`src/rtl/reg_demux_tmo.sv`:
```
// Register-bus demultiplexer: decodes a runtime base/mask map, forwards each request
// to one slave port, answers unmapped addresses itself and times out hung slaves.
module reg_demux_tmo #(
  parameter int          NumPorts      = 4,
  parameter int          AddrWidth     = 32,
  parameter int          DataWidth     = 32,
  parameter int          TimeoutCycles = 256,
  parameter logic [31:0] ErrData       = 32'hBADCAB1E,
  parameter int          SelW          = (NumPorts > 1) ? $clog2(NumPorts) : 1
) (
  input  logic                           clk_i,
  input  logic                           rst_i,
  input  logic                           in_valid_i,
  input  logic                           in_write_i,
  input  logic [AddrWidth-1:0]           in_addr_i,
  input  logic [DataWidth-1:0]           in_wdata_i,
  input  logic [DataWidth/8-1:0]         in_wstrb_i,
  output logic                           in_ready_o,
  output logic [DataWidth-1:0]           in_rdata_o,
  output logic                           in_error_o,
  input  logic [NumPorts*AddrWidth-1:0]  addr_base_i,
  input  logic [NumPorts*AddrWidth-1:0]  addr_mask_i,
  output logic [NumPorts-1:0]            out_valid_o,
  output logic                           out_write_o,
  output logic [AddrWidth-1:0]           out_addr_o,
  output logic [DataWidth-1:0]           out_wdata_o,
  output logic [DataWidth/8-1:0]         out_wstrb_o,
  input  logic [NumPorts-1:0]            out_ready_i,
  input  logic [NumPorts*DataWidth-1:0]  out_rdata_i,
  input  logic [NumPorts-1:0]            out_error_i,
  output logic                           tmo_o,
  output logic [SelW-1:0]                tmo_port_o,
  input  logic                           tmo_clr_i
);

  localparam int StrbW = DataWidth / 8;
  localparam int CntW  = (TimeoutCycles > 0) ? $clog2(TimeoutCycles + 1) : 1;
  localparam logic [CntW-1:0]      CntMax   = CntW'(TimeoutCycles);
  localparam logic [DataWidth-1:0] ErrDataW = DataWidth'(ErrData);

  localparam logic [1:0] S_IDLE = 2'd0;
  localparam logic [1:0] S_FWD  = 2'd1;
  localparam logic [1:0] S_ERR  = 2'd2;
  localparam logic [1:0] S_RESP = 2'd3;

  logic [1:0]           state_r;
  logic [SelW-1:0]      sel_r;
  logic [CntW-1:0]      cnt_r;
  logic                 hit_s;
  logic [SelW-1:0]      dec_sel_s;
  logic [NumPorts-1:0]  dec_onehot_s;
  logic                 port_ready_s;
  logic                 port_error_s;
  logic [DataWidth-1:0] port_rdata_s;
  logic [CntW-1:0]      cnt_inc_s;
  logic                 tmo_hit_s;

  // Address decode; scanning downwards leaves the lowest matching port selected.
  always_comb begin
    hit_s        = 1'b0;
    dec_sel_s    = {SelW{1'b0}};
    dec_onehot_s = {NumPorts{1'b0}};
    for (int p = NumPorts - 1; p >= 0; p--) begin
      if ((in_addr_i & addr_mask_i[p*AddrWidth +: AddrWidth]) ==
          (addr_base_i[p*AddrWidth +: AddrWidth] & addr_mask_i[p*AddrWidth +: AddrWidth])) begin
        hit_s           = 1'b1;
        dec_sel_s       = SelW'(p);
        dec_onehot_s    = {NumPorts{1'b0}};
        dec_onehot_s[p] = 1'b1;
      end else begin
        hit_s = hit_s;
      end
    end
  end

  // Response signals of the currently selected port.
  always_comb begin
    port_ready_s = 1'b0;
    port_error_s = 1'b0;
    port_rdata_s = {DataWidth{1'b0}};
    for (int p = 0; p < NumPorts; p++) begin
      if (sel_r == SelW'(p)) begin
        port_ready_s = out_ready_i[p];
        port_error_s = out_error_i[p];
        port_rdata_s = out_rdata_i[p*DataWidth +: DataWidth];
      end else begin
        port_ready_s = port_ready_s;
      end
    end
  end

  // Saturating watchdog increment; a same-cycle ready beats the timeout.
  always_comb begin
    if (cnt_r == CntMax) begin
      cnt_inc_s = cnt_r;
    end else begin
      cnt_inc_s = cnt_r + CntW'(1);
    end
    tmo_hit_s = (TimeoutCycles > 0) && !port_ready_s && (cnt_inc_s == CntMax);
  end

  // Transaction FSM with registered request fields and response.
  always_ff @(posedge clk_i) begin
    if (rst_i) begin
      state_r     <= S_IDLE;
      sel_r       <= {SelW{1'b0}};
      cnt_r       <= {CntW{1'b0}};
      in_ready_o  <= 1'b0;
      in_rdata_o  <= {DataWidth{1'b0}};
      in_error_o  <= 1'b0;
      out_valid_o <= {NumPorts{1'b0}};
      out_write_o <= 1'b0;
      out_addr_o  <= {AddrWidth{1'b0}};
      out_wdata_o <= {DataWidth{1'b0}};
      out_wstrb_o <= {StrbW{1'b0}};
    end else begin
      case (state_r)
        S_IDLE: begin
          in_ready_o <= 1'b0;
          if (in_valid_i) begin
            out_write_o <= in_write_i;
            out_addr_o  <= in_addr_i;
            out_wdata_o <= in_wdata_i;
            out_wstrb_o <= in_wstrb_i;
            sel_r       <= dec_sel_s;
            cnt_r       <= {CntW{1'b0}};
            if (hit_s) begin
              out_valid_o <= dec_onehot_s;
              state_r     <= S_FWD;
            end else begin
              state_r <= S_ERR;
            end
          end
        end
        S_FWD: begin
          if (port_ready_s) begin
            out_valid_o <= {NumPorts{1'b0}};
            in_rdata_o  <= port_rdata_s;
            in_error_o  <= port_error_s;
            in_ready_o  <= 1'b1;
            state_r     <= S_RESP;
          end else if (tmo_hit_s) begin
            out_valid_o <= {NumPorts{1'b0}};
            in_rdata_o  <= ErrDataW;
            in_error_o  <= 1'b1;
            in_ready_o  <= 1'b1;
            state_r     <= S_RESP;
          end else begin
            cnt_r <= cnt_inc_s;
          end
        end
        S_ERR: begin
          in_rdata_o <= ErrDataW;
          in_error_o <= 1'b1;
          in_ready_o <= 1'b1;
          state_r    <= S_RESP;
        end
        S_RESP: begin
          in_ready_o <= 1'b0;
          state_r    <= S_IDLE;
        end
        default: begin
          in_ready_o  <= 1'b0;
          out_valid_o <= {NumPorts{1'b0}};
          state_r     <= S_IDLE;
        end
      endcase
    end
  end

  // Sticky timeout status; clear beats a coincident timeout, first port is kept.
  always_ff @(posedge clk_i) begin
    if (rst_i) begin
      tmo_o      <= 1'b0;
      tmo_port_o <= {SelW{1'b0}};
    end else if (tmo_clr_i) begin
      tmo_o      <= 1'b0;
      tmo_port_o <= {SelW{1'b0}};
    end else if ((state_r == S_FWD) && tmo_hit_s && !tmo_o) begin
      tmo_o      <= 1'b1;
      tmo_port_o <= sel_r;
    end else begin
      tmo_o <= tmo_o;
    end
  end

endmodule

```
`config.mk`:
```
export PLATFORM = ihp-sg13g2
export DESIGN_NAME = reg_demux_tmo
export DESIGN_NICKNAME = d
export VERILOG_FILES = /design/src/rtl/reg_demux_tmo.sv
export SDC_FILE = /design/constraint.sdc
export NUM_CORES = 1
export LEC_CHECK = 0
export BUFFER_PORTS_ARGS = -buffer_cell sg13g2_buf_2
export CAP_MARGIN = 20
export CORE_MARGIN = 30
export CORE_UTILIZATION = 35
export DETAILED_ROUTE_END_ITERATION = 10
export GPL_ROUTABILITY_DRIVEN = 0
export PLACE_DENSITY_LB_ADDON = 0.15
export SYNTH_ARGS = -nofsm -noshare
export SYNTH_HDL_FRONTEND = slang
export SYNTH_SLANG_ARGS = --single-unit
```
`constraint.sdc`:
```
create_clock -name clk_i -period 3.5 [get_ports clk_i]
set_input_delay 0.35 -clock clk_i [delete_from_list [all_inputs] [get_ports clk_i]]
set_output_delay 0.35 -clock clk_i [all_outputs]
set_load 0.02 [all_outputs]
```
`ihp-sg13g2_excerpts/config.mk`:
```
# Excerpt of ihp-sg13g2/config.mk
# The design's config.mk overrides what is set with ?=.
export DONT_USE_CELLS += \
sg13g2_lgcp_1 \
sg13g2_sighold \
sg13g2_slgcp_1 \
sg13g2_dfrbp_2
export MIN_ROUTING_LAYER    ?= Metal2
export MAX_ROUTING_LAYER    ?= Metal5
```
`ihp-sg13g2_excerpts/tech.lef`:
```
# Excerpt of ihp-sg13g2/lef/sg13g2_tech.lef
LAYER Metal2
  TYPE ROUTING ;
  DIRECTION VERTICAL ;
  PITCH 0.48 ;
  WIDTH 0.20 ;
END Metal2
LAYER Metal3
  TYPE ROUTING ;
  DIRECTION HORIZONTAL ;
  PITCH 0.42 ;
  WIDTH 0.20 ;
END Metal3
LAYER Metal4
  TYPE ROUTING ;
  DIRECTION VERTICAL ;
  PITCH 0.48 ;
  WIDTH 0.20 ;
END Metal4
LAYER Metal5
  TYPE ROUTING ;
  DIRECTION HORIZONTAL ;
  PITCH 0.42 ;
  WIDTH 0.20 ;
END Metal5
# Excerpt of ihp-sg13g2/lef/sg13g2_stdcell.lef
SITE CoreSite
  CLASS CORE ;
  SIZE 0.48 BY 3.78 ;
END CoreSite
```
`ihp-sg13g2_excerpts/setRC.tcl`:
```
# Excerpt of ihp-sg13g2/setRC.tcl
# Resistance in kohm and capacitance in pF, per um of wire. Final timing uses extracted values instead.
set_layer_rc -layer Metal2 -resistance 2.53519E-03 -capacitance 1.69121E-04
set_layer_rc -layer Metal3 -resistance 1.54329E-03 -capacitance 1.82832E-04
set_layer_rc -layer Metal4 -resistance 6.31424E-04 -capacitance 1.66454E-04
set_layer_rc -layer Metal5 -resistance 6.84051E-04 -capacitance 8.57431E-05
set_wire_rc -signal -resistance 2.07259E-03 -capacitance 1.73072E-04
set_wire_rc -clock -resistance 2.48603E-03 -capacitance 1.44812E-04
```
`ihp-sg13g2_excerpts/cells.lib`:
```
/* Parts of the Liberty data used for synthesis and timing (excerpt, values as in the source). It
   holds, for a selection of cell families, the type with the most instances after synthesis (run
   1). It also covers part of the worst setup path after synthesis (run 1). Some of that path's arcs
   have their delay table, with only the index points near the path's slews and loads. Further
   tables are examples, with their first few index points only. Other cells, attributes and tables
   are omitted. */
/* ihp-sg13g2/lib/sg13g2_stdcell_typ_1p20V_25C.lib */
library (sg13g2_stdcell_typ_1p20V_25C) {
  delay_model : table_lookup;
  capacitive_load_unit (1,pf);
  leakage_power_unit : "1pW";
  time_unit : "1ns";
  voltage_unit : "1V";
  nom_temperature : 25;
  nom_voltage : 1.2;
  operating_conditions (sg13g2_stdcell_typ_1p20V_25C) {
    process : 1;
    temperature : 25;
    voltage : 1.2;
  }
  power_lut_template (POWER_7x7ds1) {
    variable_1 : input_transition_time;
    variable_2 : total_output_net_capacitance;
  }
  lu_table_template (TIMING_DELAY_7x7ds1) {
    variable_1 : input_net_transition;
    variable_2 : total_output_net_capacitance;
  }
  power_lut_template (passive_POWER_7x1ds1) {
    variable_1 : input_transition_time;
  }
  cell (sg13g2_a21oi_1) {
    area : 9.072;
    cell_leakage_power : 114.477;
    pin (Y) {
      direction : "output";
      function : "!((A1*A2)+B1)";
    }
    pin (A1) {
      direction : "input";
      capacitance : 0.00301392;
      rise_capacitance : 0.00298592;
      fall_capacitance : 0.00304192;
    }
    pin (A2) {
      direction : "input";
      capacitance : 0.00304949;
      rise_capacitance : 0.00309582;
      fall_capacitance : 0.00300316;
    }
    pin (B1) {
      direction : "input";
      capacitance : 0.00287829;
      rise_capacitance : 0.0029488;
      fall_capacitance : 0.00280779;
    }
  }
  cell (sg13g2_and2_1) {
    area : 9.072;
    pin (X) {
      direction : "output";
      function : "(A*B)";
      timing () {
        related_pin : "A";
        timing_sense : positive_unate;
        timing_type : combinational;
        cell_rise (TIMING_DELAY_7x7ds1) {
          index_1 ("0.0186, 0.0966, 0.174");
          index_2 ("0.001, 0.0234");
          values ( \
            "0.0662975, 0.135082", \
            "0.0984872, 0.168245", \
            "0.119611, 0.190195" \
          );
        }
      }
    }
    pin (A) {
      direction : "input";
      capacitance : 0.00254256;
      rise_capacitance : 0.00254437;
      fall_capacitance : 0.00254074;
    }
    pin (B) {
      direction : "input";
      capacitance : 0.00253612;
      rise_capacitance : 0.0025895;
      fall_capacitance : 0.00248274;
    }
  }
  cell (sg13g2_buf_8) {
    area : 23.5872;
    pin (X) {
      direction : "output";
      function : "A";
      timing () {
        related_pin : "A";
        timing_sense : positive_unate;
        timing_type : combinational;
        cell_fall (TIMING_DELAY_7x7ds1) {
          index_1 ("0.0186, 0.0966");
          index_2 ("0.001, 0.1872");
          values ( \
            "0.0630408, 0.128584", \
            "0.100198, 0.166951" \
          );
        }
      }
    }
    pin (A) {
      direction : "input";
      capacitance : 0.00856578;
      rise_capacitance : 0.00870885;
      fall_capacitance : 0.00842272;
    }
  }
  cell (sg13g2_dfrbpq_1) {
    area : 48.9888;
    cell_leakage_power : 510.516;
    pin (Q) {
      direction : "output";
      function : "IQ";
    }
    pin (CLK) {
      direction : "input";
      capacitance : 0.00276968;
      rise_capacitance : 0.00296935;
      fall_capacitance : 0.00253673;
      internal_power () {
        rise_power (passive_POWER_7x1ds1) {
          index_1 ("0.0186, 0.0966, 0.174");
          values ( \
            "0.0110468, 0.0106605, 0.0106869" \
          );
        }
      }
    }
    pin (D) {
      direction : "input";
      capacitance : 0.00141962;
      rise_capacitance : 0.00140953;
      fall_capacitance : 0.00142972;
    }
    pin (RESET_B) {
      direction : "input";
      capacitance : 0.00508666;
      rise_capacitance : 0.00509659;
      fall_capacitance : 0.00507838;
    }
    ff (IQ,IQN) {
      clear : "RESET_B'";
      clocked_on : "CLK";
      next_state : "D";
    }
  }
  cell (sg13g2_mux2_1) {
    area : 18.144;
    pin (X) {
      direction : "output";
      function : "(!S*A0)+(S*A1)";
      timing () {
        related_pin : "A1";
        timing_sense : positive_unate;
        timing_type : combinational;
        cell_rise (TIMING_DELAY_7x7ds1) {
          index_1 ("0.0186, 0.0966, 0.174");
          index_2 ("0.001, 0.0234");
          values ( \
            "0.0739772, 0.147182", \
            "0.10688, 0.181721", \
            "0.128941, 0.206308" \
          );
        }
      }
    }
    pin (A0) {
      direction : "input";
      capacitance : 0.00278055;
      rise_capacitance : 0.00282301;
      fall_capacitance : 0.00273808;
    }
    pin (A1) {
      direction : "input";
      capacitance : 0.00288461;
      rise_capacitance : 0.0029269;
      fall_capacitance : 0.00284232;
    }
    pin (S) {
      direction : "input";
      capacitance : 0.00505031;
      rise_capacitance : 0.00509659;
      fall_capacitance : 0.00500403;
    }
  }
  cell (sg13g2_nand2_1) {
    area : 7.2576;
    cell_leakage_power : 81.2456;
    pin (Y) {
      direction : "output";
      function : "!(A*B)";
    }
    pin (A) {
      direction : "input";
      capacitance : 0.00288593;
      rise_capacitance : 0.00292764;
      fall_capacitance : 0.00284422;
    }
    pin (B) {
      direction : "input";
      capacitance : 0.00297812;
      rise_capacitance : 0.00309603;
      fall_capacitance : 0.0028602;
    }
  }
  cell (sg13g2_nor4_1) {
    area : 10.8864;
    pin (Y) {
      direction : "output";
      function : "!(A+B+C+D)";
      timing () {
        related_pin : "A";
        timing_sense : negative_unate;
        timing_type : combinational;
        cell_rise (TIMING_DELAY_7x7ds1) {
          index_1 ("0.0186, 0.0966, 0.174");
          index_2 ("0.001, 0.0234");
          values ( \
            "0.11587, 0.382602", \
            "0.141161, 0.408673", \
            "0.158012, 0.427982" \
          );
        }
      }
    }
    pin (A) {
      direction : "input";
      capacitance : 0.00298675;
      rise_capacitance : 0.0029524;
      fall_capacitance : 0.00302109;
    }
    pin (B) {
      direction : "input";
      capacitance : 0.003003;
      rise_capacitance : 0.00299387;
      fall_capacitance : 0.00301212;
    }
    pin (C) {
      direction : "input";
      capacitance : 0.00297233;
      rise_capacitance : 0.00298617;
      fall_capacitance : 0.00295848;
    }
    pin (D) {
      direction : "input";
      capacitance : 0.00283259;
      rise_capacitance : 0.00292446;
      fall_capacitance : 0.00274073;
    }
  }
  cell (sg13g2_or4_1) {
    area : 14.5152;
    pin (X) {
      direction : "output";
      function : "(A+B+C+D)";
      timing () {
        related_pin : "A";
        timing_sense : positive_unate;
        timing_type : combinational;
        cell_fall (TIMING_DELAY_7x7ds1) {
          index_1 ("0.0966, 0.174");
          index_2 ("0.001, 0.0234");
          values ( \
            "0.21251, 0.299456", \
            "0.231399, 0.318971" \
          );
        }
      }
    }
    pin (A) {
      direction : "input";
      capacitance : 0.00258785;
      rise_capacitance : 0.00260102;
      fall_capacitance : 0.00257468;
    }
    pin (B) {
      direction : "input";
      capacitance : 0.00249715;
      rise_capacitance : 0.00253225;
      fall_capacitance : 0.00246206;
    }
    pin (C) {
      direction : "input";
      capacitance : 0.00246439;
      rise_capacitance : 0.00251537;
      fall_capacitance : 0.00241342;
    }
    pin (D) {
      direction : "input";
      capacitance : 0.00238229;
      rise_capacitance : 0.00248657;
      fall_capacitance : 0.00227801;
    }
  }
  cell (sg13g2_xor2_1) {
    area : 14.5152;
    cell_leakage_power : 184.817;
    pin (X) {
      direction : "output";
      function : "(A^B)";
      internal_power () {
        related_pin : "B";
        rise_power (POWER_7x7ds1) {
          index_1 ("0.0186, 0.0966, 0.174");
          index_2 ("0.001, 0.0234, 0.039");
          values ( \
            "0.00742155, 0.00698425, 0.00675817", \
            "0.00669373, 0.00663575, 0.00648968", \
            "0.00653117, 0.00655329, 0.00644609" \
          );
        }
      }
    }
    pin (A) {
      direction : "input";
      capacitance : 0.00574527;
      rise_capacitance : 0.00581365;
      fall_capacitance : 0.00567688;
    }
    pin (B) {
      direction : "input";
      capacitance : 0.00513561;
      rise_capacitance : 0.00521677;
      fall_capacitance : 0.00505445;
    }
  }
}
```
=== Word-level counts from Yosys, hierarchy flattened ===
Cells that the tools add are included.

* Word-level logic and storage cells: 102
* Bits of input ports: 465
* Output and inout port bits: 110
* Flip-flop bits (word level): 123

* Bitwise operators: 8
* Equality and inequality tests: 17
* Add/sub/neg operators: 1
* Reduce and logical (&&, ||, !) cells: 16
* Mux-type cells: 47

{| class="wikitable"
|+ Operator list
! operator !! number
|-
| $and A32 B32 Y32 || 8
|-
| $mux W32 || 6
|-
| $eq A32 B32 Y1 || 4
|-
| $pmux W32 S2 || 1
|-
| $mux W9 || 4
|-
| $mux W4 || 8
|-
| $eq A9 B9 Y1 const B || 2
|-
| $pmux W9 S2 || 1
|-
| $mux W2 || 8
|-
| $mux W1 || 15
|-
| $add A9 B1 Y9 const B || 1
|-
| $eq A2 B2 Y1 const B || 4
|-
| $ne A2 B2 Y1 const B || 4
|-
| $pmux W2 S4 || 1
|-
| $pmux W4 S2 || 1
|-
| $reduce_and A4 Y1 || 2
|-
| $reduce_and A2 Y1 || 3
|-
| $eq A2 B1 Y1 const B || 2
|-
| $logic_not A2 Y1 || 2
|-
| $reduce_bool A2 Y1 || 2
|-
| $reduce_or A2 Y1 || 2
|-
| $logic_and A1 B1 Y1 || 3
|-
| $ne A3 B3 Y1 const B || 1
|-
| $pmux W1 S3 || 1
|-
| 2 further kinds || 3
|}

=== Logic depth before layout (Yosys ltp) ===
Gate-level depths: netlist (run 1).

* Depth after elaboration: 10
* Depth in mapped cells: 12
* Depth with buffers taken out: 7

=== Worst setup path before layout (run 1) ===
No wires, ideal clock.

* Path kind: input -> register
* Start: input in_addr_i[0]
* End: register out_valid_o[3]
* Arrival time: 1.358 ns
* Cell stages on the path: 8
* Slack: 2.024 ns
* Path buffers: 1
* Library setup time: 0.118 ns
* Required time: 3.382 ns
* Path through: buf_8 -> xor2_1 -> a22oi_1 -> nand4_1 -> or4_1 -> nor4_1 -> and2_1 -> mux2_1

* Cells in the longest elaborated chain, start to end: 9
* Elaborated cells on any way between the ends: 21
* Classes of those cells: eq/ne: 5; mux: 11; bitwise: 4; reduce/logical: 1

{| class="wikitable"
|+ RTL lines
! item !! RTL line !! text
|-
| start: declaration || 15 || <nowiki>input logic [AddrWidth-1:0] in_addr_i,</nowiki>
|-
| $and A32 B32 Y32 || 64 || <nowiki>if ((in_addr_i & addr_mask_i[p*AddrWidth +: AddrWidth]) ==</nowiki>
|-
| $eq A32 B32 Y1 || 64 ||
|-
| $mux W4 (4 in a row) || 64 ||
|-
| $mux W4 || 127 || <nowiki>if (hit_s) begin</nowiki>
|-
| $mux W4 || 120 || <nowiki>if (in_valid_i) begin</nowiki>
|-
| $pmux W4 S2 || 117 || <nowiki>case (state_r)</nowiki>
|-
| end signal: assignment || 128 || <nowiki>out_valid_o <= dec_onehot_s;</nowiki>
|-
| end signal: assignment || 137 || <nowiki>out_valid_o <= {NumPorts{1'b0}};</nowiki>
|-
| end signal: assignment || 143 || <nowiki>out_valid_o <= {NumPorts{1'b0}};</nowiki>
|-
| end: declaration || 23 || <nowiki>output logic [NumPorts-1:0] out_valid_o,</nowiki>
|}

Parallel ways exist; a longest one is shown, timed or not. The select of a mux whose other input is x is not followed.
A chain may end at the register's enable or synchronous reset.

=== Final worst setup path (run 1) ===
* Start: register sel_r[1]
* End: register in_rdata_o[20]

* Cells in the longest elaborated chain, start to end: 9
* Elaborated cells on any way between the ends: 18
* Classes of those cells: eq/ne: 4; mux: 10; reduce/logical: 4

{| class="wikitable"
|+ RTL lines
! item !! RTL line !! text
|-
| start: declaration || 47 || <nowiki>logic [SelW-1:0] sel_r;</nowiki>
|-
| start signal: assignment || 106 || <nowiki>sel_r <= {SelW{1'b0}};</nowiki>
|-
| start signal: assignment || 125 || <nowiki>sel_r <= dec_sel_s;</nowiki>
|-
| $logic_not A2 Y1 || 82 || <nowiki>if (sel_r == SelW'(p)) begin</nowiki>
|-
| $mux W1 (4 in a row) || 82 ||
|-
| $logic_not A1 Y1 || 99 || <nowiki>tmo_hit_s = (TimeoutCycles > 0) && !port_ready_s && (cnt_inc_s == CntMax);</nowiki>
|-
| $logic_and A1 B1 Y1 || 99 ||
|-
| $ne A3 B3 Y1 (no source line) || -- ||
|-
| $reduce_and A2 Y1 (no source line) || -- ||
|-
| end signal: assignment || 109 || <nowiki>in_rdata_o <= {DataWidth{1'b0}};</nowiki>
|-
| end signal: assignment || 138 || <nowiki>in_rdata_o <= port_rdata_s;</nowiki>
|-
| end signal: assignment || 144 || <nowiki>in_rdata_o <= ErrDataW;</nowiki>
|-
| end: declaration || 19 || <nowiki>output logic [DataWidth-1:0] in_rdata_o,</nowiki>
|}

Parallel ways exist; a longest one is shown, timed or not.

=== The excerpt's cells in the synthesized netlist (run 1) ===
{| class="wikitable"
|+ Cells by type
! cell !! number !! area of all instances (µm²)
|-
| nand2_1 || 157 || 1139.4
|-
| xor2_1 || 128 || 1857.9
|-
| dfrbpq_1 || 123 || 6025.6
|-
| a21oi_1 || 93 || 843.7
|-
| buf_8 || 25 || 589.7
|-
| and2_1 || 12 || 108.9
|-
| mux2_1 || 5 || 90.7
|-
| or4_1 || 1 || 14.5
|-
| nor4_1 || 1 || 10.9
|-
| other types (24) || 331 || 4537.1
|-
| all cells || 876 || 15218.4
|}

=== Cell delays on the worst setup path before layout (run 1) ===
No wires, ideal clock.

* Path kind: input -> register
* Arrival at the input port: 0.3500 ns

{| class="wikitable"
|+ Arc by arc
! cell !! arc !! edge in and out !! input slew (ns) !! fanout !! output load (pF) !! arc delay (ns) !! output arrival (ns)
|-
| buf_8 || A -> X || fall -> fall || 0.0000 || 5 || 0.0256 || 0.0628 || 0.4128
|-
| xor2_1 || A -> X || fall -> fall || 0.0245 || 1 || 0.0030 || 0.0955 || 0.5083
|-
| a22oi_1 || A2 -> Y || fall -> rise || 0.0397 || 1 || 0.0031 || 0.0820 || 0.5902
|-
| nand4_1 || D -> Y || rise -> fall || 0.0693 || 2 || 0.0084 || 0.1592 || 0.7495
|-
| or4_1 || A -> X || fall -> fall || 0.1330 || 1 || 0.0030 || 0.2293 || 0.9787
|-
| nor4_1 || A -> Y || fall -> rise || 0.0429 || 2 || 0.0056 || 0.1781 || 1.1568
|-
| and2_1 || A -> X || rise -> rise || 0.1570 || 1 || 0.0029 || 0.1210 || 1.2778
|-
| mux2_1 || A1 -> X || rise -> rise || 0.0311 || 1 || 0.0014 || 0.0806 || 1.3584
|}

* Arrival time: 1.3584 ns
* Required time: 3.3822 ns
* Slack: 2.0238 ns

==> results of run 1 <==
## stage by stage
| step | hold WS (ns) | instance area [um2] |
|---|---|---|
| after floorplan | 0.265 | 16100 |
| after global placement | 0.282 | 20400 |
| after detailed placement | 0.281 | 20400 |
| after CTS | 0.123 | 22000 |
| after global routing | 0.117 | 22000 |
| final | 0.159 | 22000 |
## routing by layer
layer	GRT usage, %	part of all wire [%]
Metal2	26.1	52
Metal3	18.3	45
Metal4	0.487	2.1
Metal5	0.242	0.63
## final cells by class
cell class / count / area (um2)
Timing Repair Buffer: 637 / 5660
Fill cell: 2581 / 21300
Clock buffer: 49 / 1500
Inverter: 3 / 16.3
Tie cell: 123 / 893
Multi-Input combinational cell: 657 / 7820
Sequential cell: 123 / 6030
Clock inverter: 5 / 27.2
## sequential cells by signal (all words and copies together) (netlist names), 2 cells and up
signal,count
out_wstrb_o,4
cnt_r,9
in_rdata_o,32
sel_r,2
out_wdata_o,32
out_valid_o,4
out_addr_o,32
tmo_port_o,2
state_r,2
## power by group
part / total (mW) / internal [mW] / switching (mW)
logic: 0.784 / 0.360 / 0.424
registers: 2.07 / 2.04 / 0.0351
clock network: 1.92 / 1.36 / 0.559
total: 4.77 / 3.75 / 1.02
## final timing paths
path | endpoint | slack, ns | start
hold / removal | out_wdata_o[30] | 0.16 | in_wdata_i[30]
setup reg to reg | in_rdata_o[20] | 1.58 | sel_r[1]
setup / recovery | in_rdata_o[20] | 1.58 | sel_r[1]
hold reg to reg | cnt_r[8] | 0.29 | cnt_r[8]
## worst reg2reg max path: stages (launching register included)
cell	delay (ns)
dfrbpq_1	0.21
mux4_1	0.29
nand3b_1	0.31
nand2_2	0.08
and2_1	0.17
buf_1	0.25
buf_1	0.29
nor3_2	0.09
nor3_1	0.10
## placed cells by master, fill, tap and decap left out, types with 2 or more instances in the layout
master,n
nand4_1,20
nand3b_1,4
nor2_2,2
and2_1,12
a21oi_1,93
nor2b_1,5
buf_2,574
mux4_1,34
dfrbpq_1,123
nor3_1,19
nor3_2,26
buf_16,16
a22oi_1,68
nand2b_1,5
nand3_1,18
xor2_1,128
buf_8,33
mux2_1,5
tiehi,123
and4_1,2
a21o_1,4
nand2_1,157
o21ai_1,7
nor2_1,37
nor4_2,6
buf_1,63
inv_1,8
## cell families (layout without fill, tap and decap cells)
logic type             Yosys count  after routing
XOR/XNOR                       128            128
multiplexers                    39             39
flip-flops                     123            123
AO/OA/AOI/OAI                  172            172
buffers and inverters           95            694
AND/OR/NAND/NOR                318            318
other                            1            123
==> results.toml, run 1 <==
[outcome]
status = "finished with violations"
violations = "fanout limit"

[worst_hold_path]
hold_depth = 3
hp-class = "in -> reg"

[final_layout]
drive_above_1_share_pct = 41.3
n_antenna_cell = 0
stdcell_count = 1597
final_core_util_pct = 50.8
syn_to_final_growth_pct = 44.2
nets = 2059

[die]
fp.dieArea_mm2 = 0.0721
row_count = 55
core-area_mm2 = 0.0432
start_util_pct = 35.2
ios = 575
die_y_um = 269
tap_cells = 0
die_x_um = 269

[critical_path]
arrival_ns = 2.14
path_common_cell = "buf_1"
critPathSlowestCell = "nand3b_1"
worstSetupStartpointType = "register"
cp.depth = 8
cp_top_family = "simple AND/OR/NAND/NOR gates"
worstPathCellList = "mux4_1, nand3b_1, nand2_2, and2_1, buf_1, buf_1, nor3_2, nor3_1"
critPathMaxFanout = 8
ff2ff_path_depth = 8
critical_path.max_stage_delay_ns = 0.31
critPathRequiredTime_ns = 3.72
path_class = "reg -> reg"
endpoint_kind = "register"
critPathBufInv = 2

[logic_synthesis]
synth_xor_xnor_area_share_pct = 12.2
yosys-mux-area-fraction_pct = 9.11
synthDominantCellAreaShare_pct = 39.6
synthFlopType = "dfrbpq_1"
yosys.area_share.simple_pct = 18.9
synth_area_leaders = "dfrbpq_1 (40%), xor2_1 (12%), mux4_1 (8.5%)"
avgSynthCellArea_um2 = 17.4
yosysMostFrequentCell = "nand2_1"
yosysUniqueCellTypes = 33
synth_comb_area_leader = "simple AND/OR/NAND/NOR gates"
yosysSeqAreaShare_pct = 39.6
ys_ff_latch = 123
synth_area_mm2 = 0.0152
synth_top_cells_by_count = "nand2_1 (157), xor2_1 (128), dfrbpq_1 (123)"
synth_compound_area_share_pct = 11.1
yosys_warnings = 1
syn-instance-count = 876
yosysTopAreaCell = "dfrbpq_1"

[global_route]
grt_pass1_wl_um = 84300
grt_max_degree = 17
gr-total-overflow = 0
antenna_found_initial = 0
track_usage_pct = 11.1
grt_pass1_vias = 9625

[detailed_routing]
dr_wl_metal3_um = 28400
drc = 0
drt_iter0_drc = 470
routed_wl_um = 63100
viasPerCell = 5.50
avgRoutedWirePerCell_um = 39.5
dr.pass1.iters = 4
wl_metal2_um = 33000
wl_metal4_um = 1330
detail-route-antenna-nets = 0
via_count = 8788

[clock_tree]
clockBufferDepth = 3
cts_resized = 0
cts_sinks = 123
cts_tree = "done"
clk_latency_ns = 0.36
ctsHoldBuffers = 0
cts-root-buf = "buf_8"
htree_num_levels = 5
cts_setup_buffers = 0
path_clk_slew_ns = 0.02
cts_buffers = 49

[pwr]
power_mw = 4.77
powerDensity_mw_per_mm2 = 217
p_leak_nw = 1460
peakVddDrop_v = 0.00354

[sta]
slew_headroom_pct = 85.9
min_period_ns = 1.92
drv_slew = 0
final.setup_skew_ns = 0.00541
rsz0062_at_grt = "no"
tns_ns = 0
fanout_violations = 1
timing.final.crit_share_pct = 54.7
hold_violations = 0
fmax_mhz = 522
setup_ws_ns = 1.58
worst_pin_slew_ns = 0.354
setup_violations = 0

[placement]
io_buffers = 574
hpwlAfterDp_um = 56000
place_inst = 1543
pre_cts_ws_ns = 1.44

[run]
drv_cap = 0
(Power assumes the default switching activity.)
==> run 2, diff against run 1 <==
Clock period 3.5 ns to 1.8 ns, I/O delays scaled along.
==> run 2 against run 1 <==
Effect of this change: highest routed layer unchanged; fmax is 21% higher; critical endpoint is now cnt_r[3]; register-to-register slack lost 1.4 ns; clock power increased by 93%; non-clock buffer count grew 56; first-iteration DRC count rose by 15%; final area increased by 3.7%; the flow still finishes with violations (fanout limit); combinational power increased by 110%; critical path depth is 1 higher; total power is 96% higher.
==> results.toml, run 2 (synthesis gave the netlist of run 1 again) <==
[sta]
rsz0062_at_grt = "no"
setup_ws_ns = 0.214
min_period_ns = 1.59
hold_violations = 0
drv_slew = 0
worst_pin_slew_ns = 0.368
fanout_violations = 1
tns_ns = 0
setup_violations = 0
final.setup_skew_ns = 0.00420
slew_headroom_pct = 85.3
timing.final.crit_share_pct = 88.1
fmax_mhz = 631

[clock_tree]
cts_sinks = 123
path_clk_slew_ns = 0.02
clk_latency_ns = 0.37
cts_buffers = 49
cts-root-buf = "buf_8"
htree_num_levels = 5
clockBufferDepth = 3
cts_tree = "done"

[worst_hold_path]
hp-class = "in -> reg"

[outcome]
status = "finished with violations"
violations = "fanout limit"

[die]
die_y_um = 269
die_x_um = 269
ios = 575
fp.dieArea_mm2 = 0.0721
row_count = 55
tap_cells = 0
core-area_mm2 = 0.0432
start_util_pct = 35.2

[critical_path]
worstSetupStartpointType = "register"
arrival_ns = 1.83
critPathMaxFanout = 7
path_class = "reg -> reg"
critPathBufInv = 2
endpoint_kind = "register"
cp_top_family = "simple AND/OR/NAND/NOR gates"
critPathSlowestCell = "dfrbpq_1"
critPathRequiredTime_ns = 2.04
critical_path.max_stage_delay_ns = 0.24
worstPathCellList = "and4_1, nand4_1, nand3b_1, buf_2, nor2_2, nor2_1, buf_2, a22oi_1, nor2_1"

[placement]
pre_cts_ws_ns = 0.0753
hpwlAfterDp_um = 57100
io_buffers = 574
place_inst = 1560

[final_layout]
n_antenna_cell = 0
nets = 2115
syn_to_final_growth_pct = 49.5
drive_above_1_share_pct = 40.8
final_common_cell = "buf_2"
stdcell_count = 1653
final_core_util_pct = 52.7
mostFrequentLayoutCells = "buf_2 (587), nand2_1 (157), xor2_1 (128)"
largestRegisters = "in_rdata_o: 32 flops, out_addr_o: 32 flops, out_wdata_o: 32 flops"

[detailed_routing]
detail-route-antenna-nets = 0
dr.pass1.iters = 4
drt_iter0_drc = 542
avgRoutedWirePerCell_um = 39.3
drc = 0
viasPerCell = 5.53
routed_wl_um = 65000
via_count = 9145

[pwr]
peakVddDrop_v = 0.0167
powerDensity_mw_per_mm2 = 411
p_leak_nw = 1420

[run]
drv_cap = 0

[global_route]
grt_pass1_wl_um = 87700
grt_pass1_vias = 9804
metal4_usage_pct = 0.232
busiest_layer = "Metal2"
antenna_found_initial = 0
track_usage_pct = 11.5
grt_max_degree = 17
grt_use_metal3_pct = 18.4
gr-total-overflow = 0
gr-usage-metal2_pct = 28.1
[run 2: layout make-up]
cell class / instances / area [um2]
Fill cell: 2557 / 20500
Tie cell: 123 / 893
Inverter: 3 / 16.3
Clock inverter: 5 / 27.2
Timing Repair Buffer: 693 / 6470
Sequential cell: 123 / 6030
Multi-Input combinational cell: 657 / 7820
Clock buffer: 49 / 1500
[run 2: worst register-to-register path, delay by kind of cell (launching register included)]
kind / cells / stage delay (ns)
buffers and inverters: 2 / 0.30
AND/OR/NAND/NOR: 6 / 0.84
flip-flops: 1 / 0.24
AO/OA/AOI/OAI: 1 / 0.08
[run 2: metal layers]
metal | part of all wire [%] | vias to the layer above | wire [um]
Metal4 | 3.0 | 12 | 1970
Metal5 | 0.50 | - | 323
Metal2 | 52 | 4300 | 34000
Metal3 | 44 | 218 | 28700
Metal1 | - | 4615 | -
[run 2: path summary, 6_finish.rpt]
kind,start,end,slack (ns),cells after the start
max reg2reg,cnt_r[1],cnt_r[3],0.21,9
max,cnt_r[1],cnt_r[3],0.21,9
min,rst_i,out_addr_o[7],0.03,2
min reg2reg,in_rdata_o[16],in_rdata_o[16],0.29,2
[run 2: repair_timing]
item | in CTS | in global routing
setup buffers | 0 | 0
hold buffers | 39 | 0
endpoints found under the hold margin | 40 | 0
gates resized for setup | 0 | 0
[run 2: where the power goes]
part,switching (mW),internal (mW)
sequential,0.0702,3.96
clock,1.07,2.64
combinational,0.848,0.768
[run 2: through the flow]
stage               cell area (um2)  hold slack (ns)  total power, mW
floorplan                     16100            0.265             4.96
global placement              20600            0.281             5.59
detailed placement            20600            0.285             5.61
global route                  22800           0.0275             9.70
CTS                           22800           0.0218             9.40
finish                        22800           0.0340             9.35
==> run 3, diff against run 2 <==
Settings changed: SETUP_SLACK_MARGIN from default to 0.4.
==> run 3 against run 2 <==
Effect of this change: the run still ends with fanout limit unresolved; hold slack better by 0.0092 ns; setup slack gained 0.23 ns; sequential cell count is the same; final area is 1.5% higher; critical path type is now in -> reg; wire length up 0.69%; critical path depth grew 1.
==> results.toml, run 3 (synthesis gave the netlist of run 1 again) <==
[detailed_routing]
drc = 0
dr.pass1.iters = 4
viasPerCell = 5.52
drt_iter0_drc = 579
dr_wl_metal3_um = 28800
via_count = 9228
detail-route-antenna-nets = 0
avgRoutedWirePerCell_um = 39.1
wl_metal2_um = 34700
wl_metal4_um = 1750
routed_wl_um = 65500

[sta]
tns_ns = 0
rsz0062_at_grt = "yes"
drv_slew = 0
min_period_ns = 1.36
fanout_violations = 1
setup_ws_ns = 0.443
hold_violations = 0
worst_pin_slew_ns = 0.289
final.setup_skew_ns = 0.00380
slew_headroom_pct = 88.5
setup_violations = 0
fmax_mhz = 737
timing.final.crit_share_pct = 75.4

[final_layout]
drive_above_1_share_pct = 42.3
fin_area_mm2 = 0.0231
final_common_cell = "buf_2"
nets = 2135
syn_to_final_growth_pct = 51.7
largestRegisters = "in_rdata_o: 32 flops, out_addr_o: 32 flops, out_wdata_o: 32 flops"
stdcell_count = 1673
mostFrequentLayoutCells = "buf_2 (593), nand2_1 (156), xor2_1 (128)"
n_antenna_cell = 0

[critical_path]
worstPathCellList = "buf_2, xor2_1, a22oi_1, nand4_1, buf_1, nor4_2, buf_1, or2_1, nand3_1, a21oi_1"
path_class = "in -> reg"
critPathBufInv = 3
critPathSlowestCell = "nand4_1"
path_common_cell = "buf_1"
arrival_ns = 1.59
critPathRequiredTime_ns = 2.03
critPathMaxFanout = 5
critical_path.max_stage_delay_ns = 0.25
worstSetupStartpointType = "input port"
endpoint_kind = "register"
cp_top_family = "simple AND/OR/NAND/NOR gates"

[pwr]
powerDensity_mw_per_mm2 = 408
p_seq_share_pct = 42.8
power_mw = 9.42
peakVddDrop_v = 0.0167
internal_power_mw = 7.42
p_clk_share_pct = 39.4
p_leak_nw = 1410
sw_frac_of_total_pct = 21.3
comb_power_share_pct = 17.9
p_sw_mw = 2.00

[global_route]
antenna_found_initial = 0
track_usage_pct = 11.5
grt_pass1_wl_um = 87900
grt_pass1_vias = 9833
gr-total-overflow = 0
grt_max_degree = 17

[worst_hold_path]
hp-class = "in -> reg"

[placement]
hpwlAfterDp_um = 57100
pre_cts_ws_ns = 0.0753
io_buffers = 574
placed_area_mm2 = 0.0206
place_inst = 1560

[clock_tree]
clk_latency_ns = 0.37
cts_sinks = 123
cts_tree = "done"
path_clk_slew_ns = 0.02
clockBufferDepth = 3
cts_buffers = 49
cts-root-buf = "buf_8"
htree_num_levels = 5

[die]
tap_cells = 0
ios = 575
row_count = 55
core-area_mm2 = 0.0432
die_y_um = 269
start_util_pct = 35.2
fp.dieArea_mm2 = 0.0721
die_x_um = 269

[run]
drv_cap = 0

[outcome]
violations = "fanout limit"
status = "finished with violations"
## run 3: changes by cell type in the layout (fill, tap and decap cells not counted), moves of 2 or more
cell and delta:
buf_1 +2, dfrbpq_2 +9, buf_8 +6, buf_4 +6, buf_2 +6, dfrbpq_1 -9
## run 3: metal layers
layer / up-vias / GRT usage, % / part of all wire (%)
Metal1: 4651 / - / -
Metal2: 4360 / 28.1 / 53
Metal3: 209 / 18.4 / 44
Metal4: 8 / 0.232 / 2.7
Metal5: - / 0.199 / 0.45
## run 3: timing repair
item | 4_1_cts | 5_1_grt
pin swaps | 1 | 8
hold buffers | 39 | 0
endpoints found under the setup margin | 35 | 95
resized for setup | 16 | 29
setup buffers | 4 | 16
hold endpoints to repair | 40 | 0
## run 3: power groups by stage
stage / clock, mW / sequential (mW) / combinational [mW]
after detailed placement: 0 / 4.06 / 1.56
after global routing: 3.91 / 4.05 / 1.82
final: 3.71 / 4.03 / 1.68
after CTS: 3.76 / 4.03 / 1.63
after floorplan: 0 / 4.14 / 0.818
after global placement: 0 / 4.05 / 1.54
## run 3: final cells by class
class | count | area [um2]
clock buffers | 49 | 1500
clock inverters | 5 | 27.2
fillers | 2541 | 20100
inverters | 3 | 16.3
multi-input cells | 657 | 7840
flip-flops and latches | 123 | 6040
tie cells | 123 | 893
repair buffers | 713 | 6770
## run 3: path summary, 6_finish.rpt
| check | end | slack, ns | start | depth (start not counted) |
|---|---|---|---|---|
| hold reg to reg | in_rdata_o[17] | 0.29 | in_rdata_o[17] | 2 |
| setup / recovery | sel_r[1] | 0.44 | in_addr_i[5] | 10 |
| hold / removal | out_addr_o[7] | 0.04 | rst_i | 2 |
| setup reg to reg | cnt_r[5] | 0.45 | sel_r[1] | 8 |
## run 3: per-stage QoR
stage | util [%] | hold slack (ns)
2_1_floorplan | - | 0.265
3_3_place_gp | 47.7 | 0.281
3_5_place_dp | 47.7 | 0.285
4_1_cts | 52.8 | 0.0218
5_1_grt | 53.4 | 0.0275
6_report | 53.4 | 0.0432
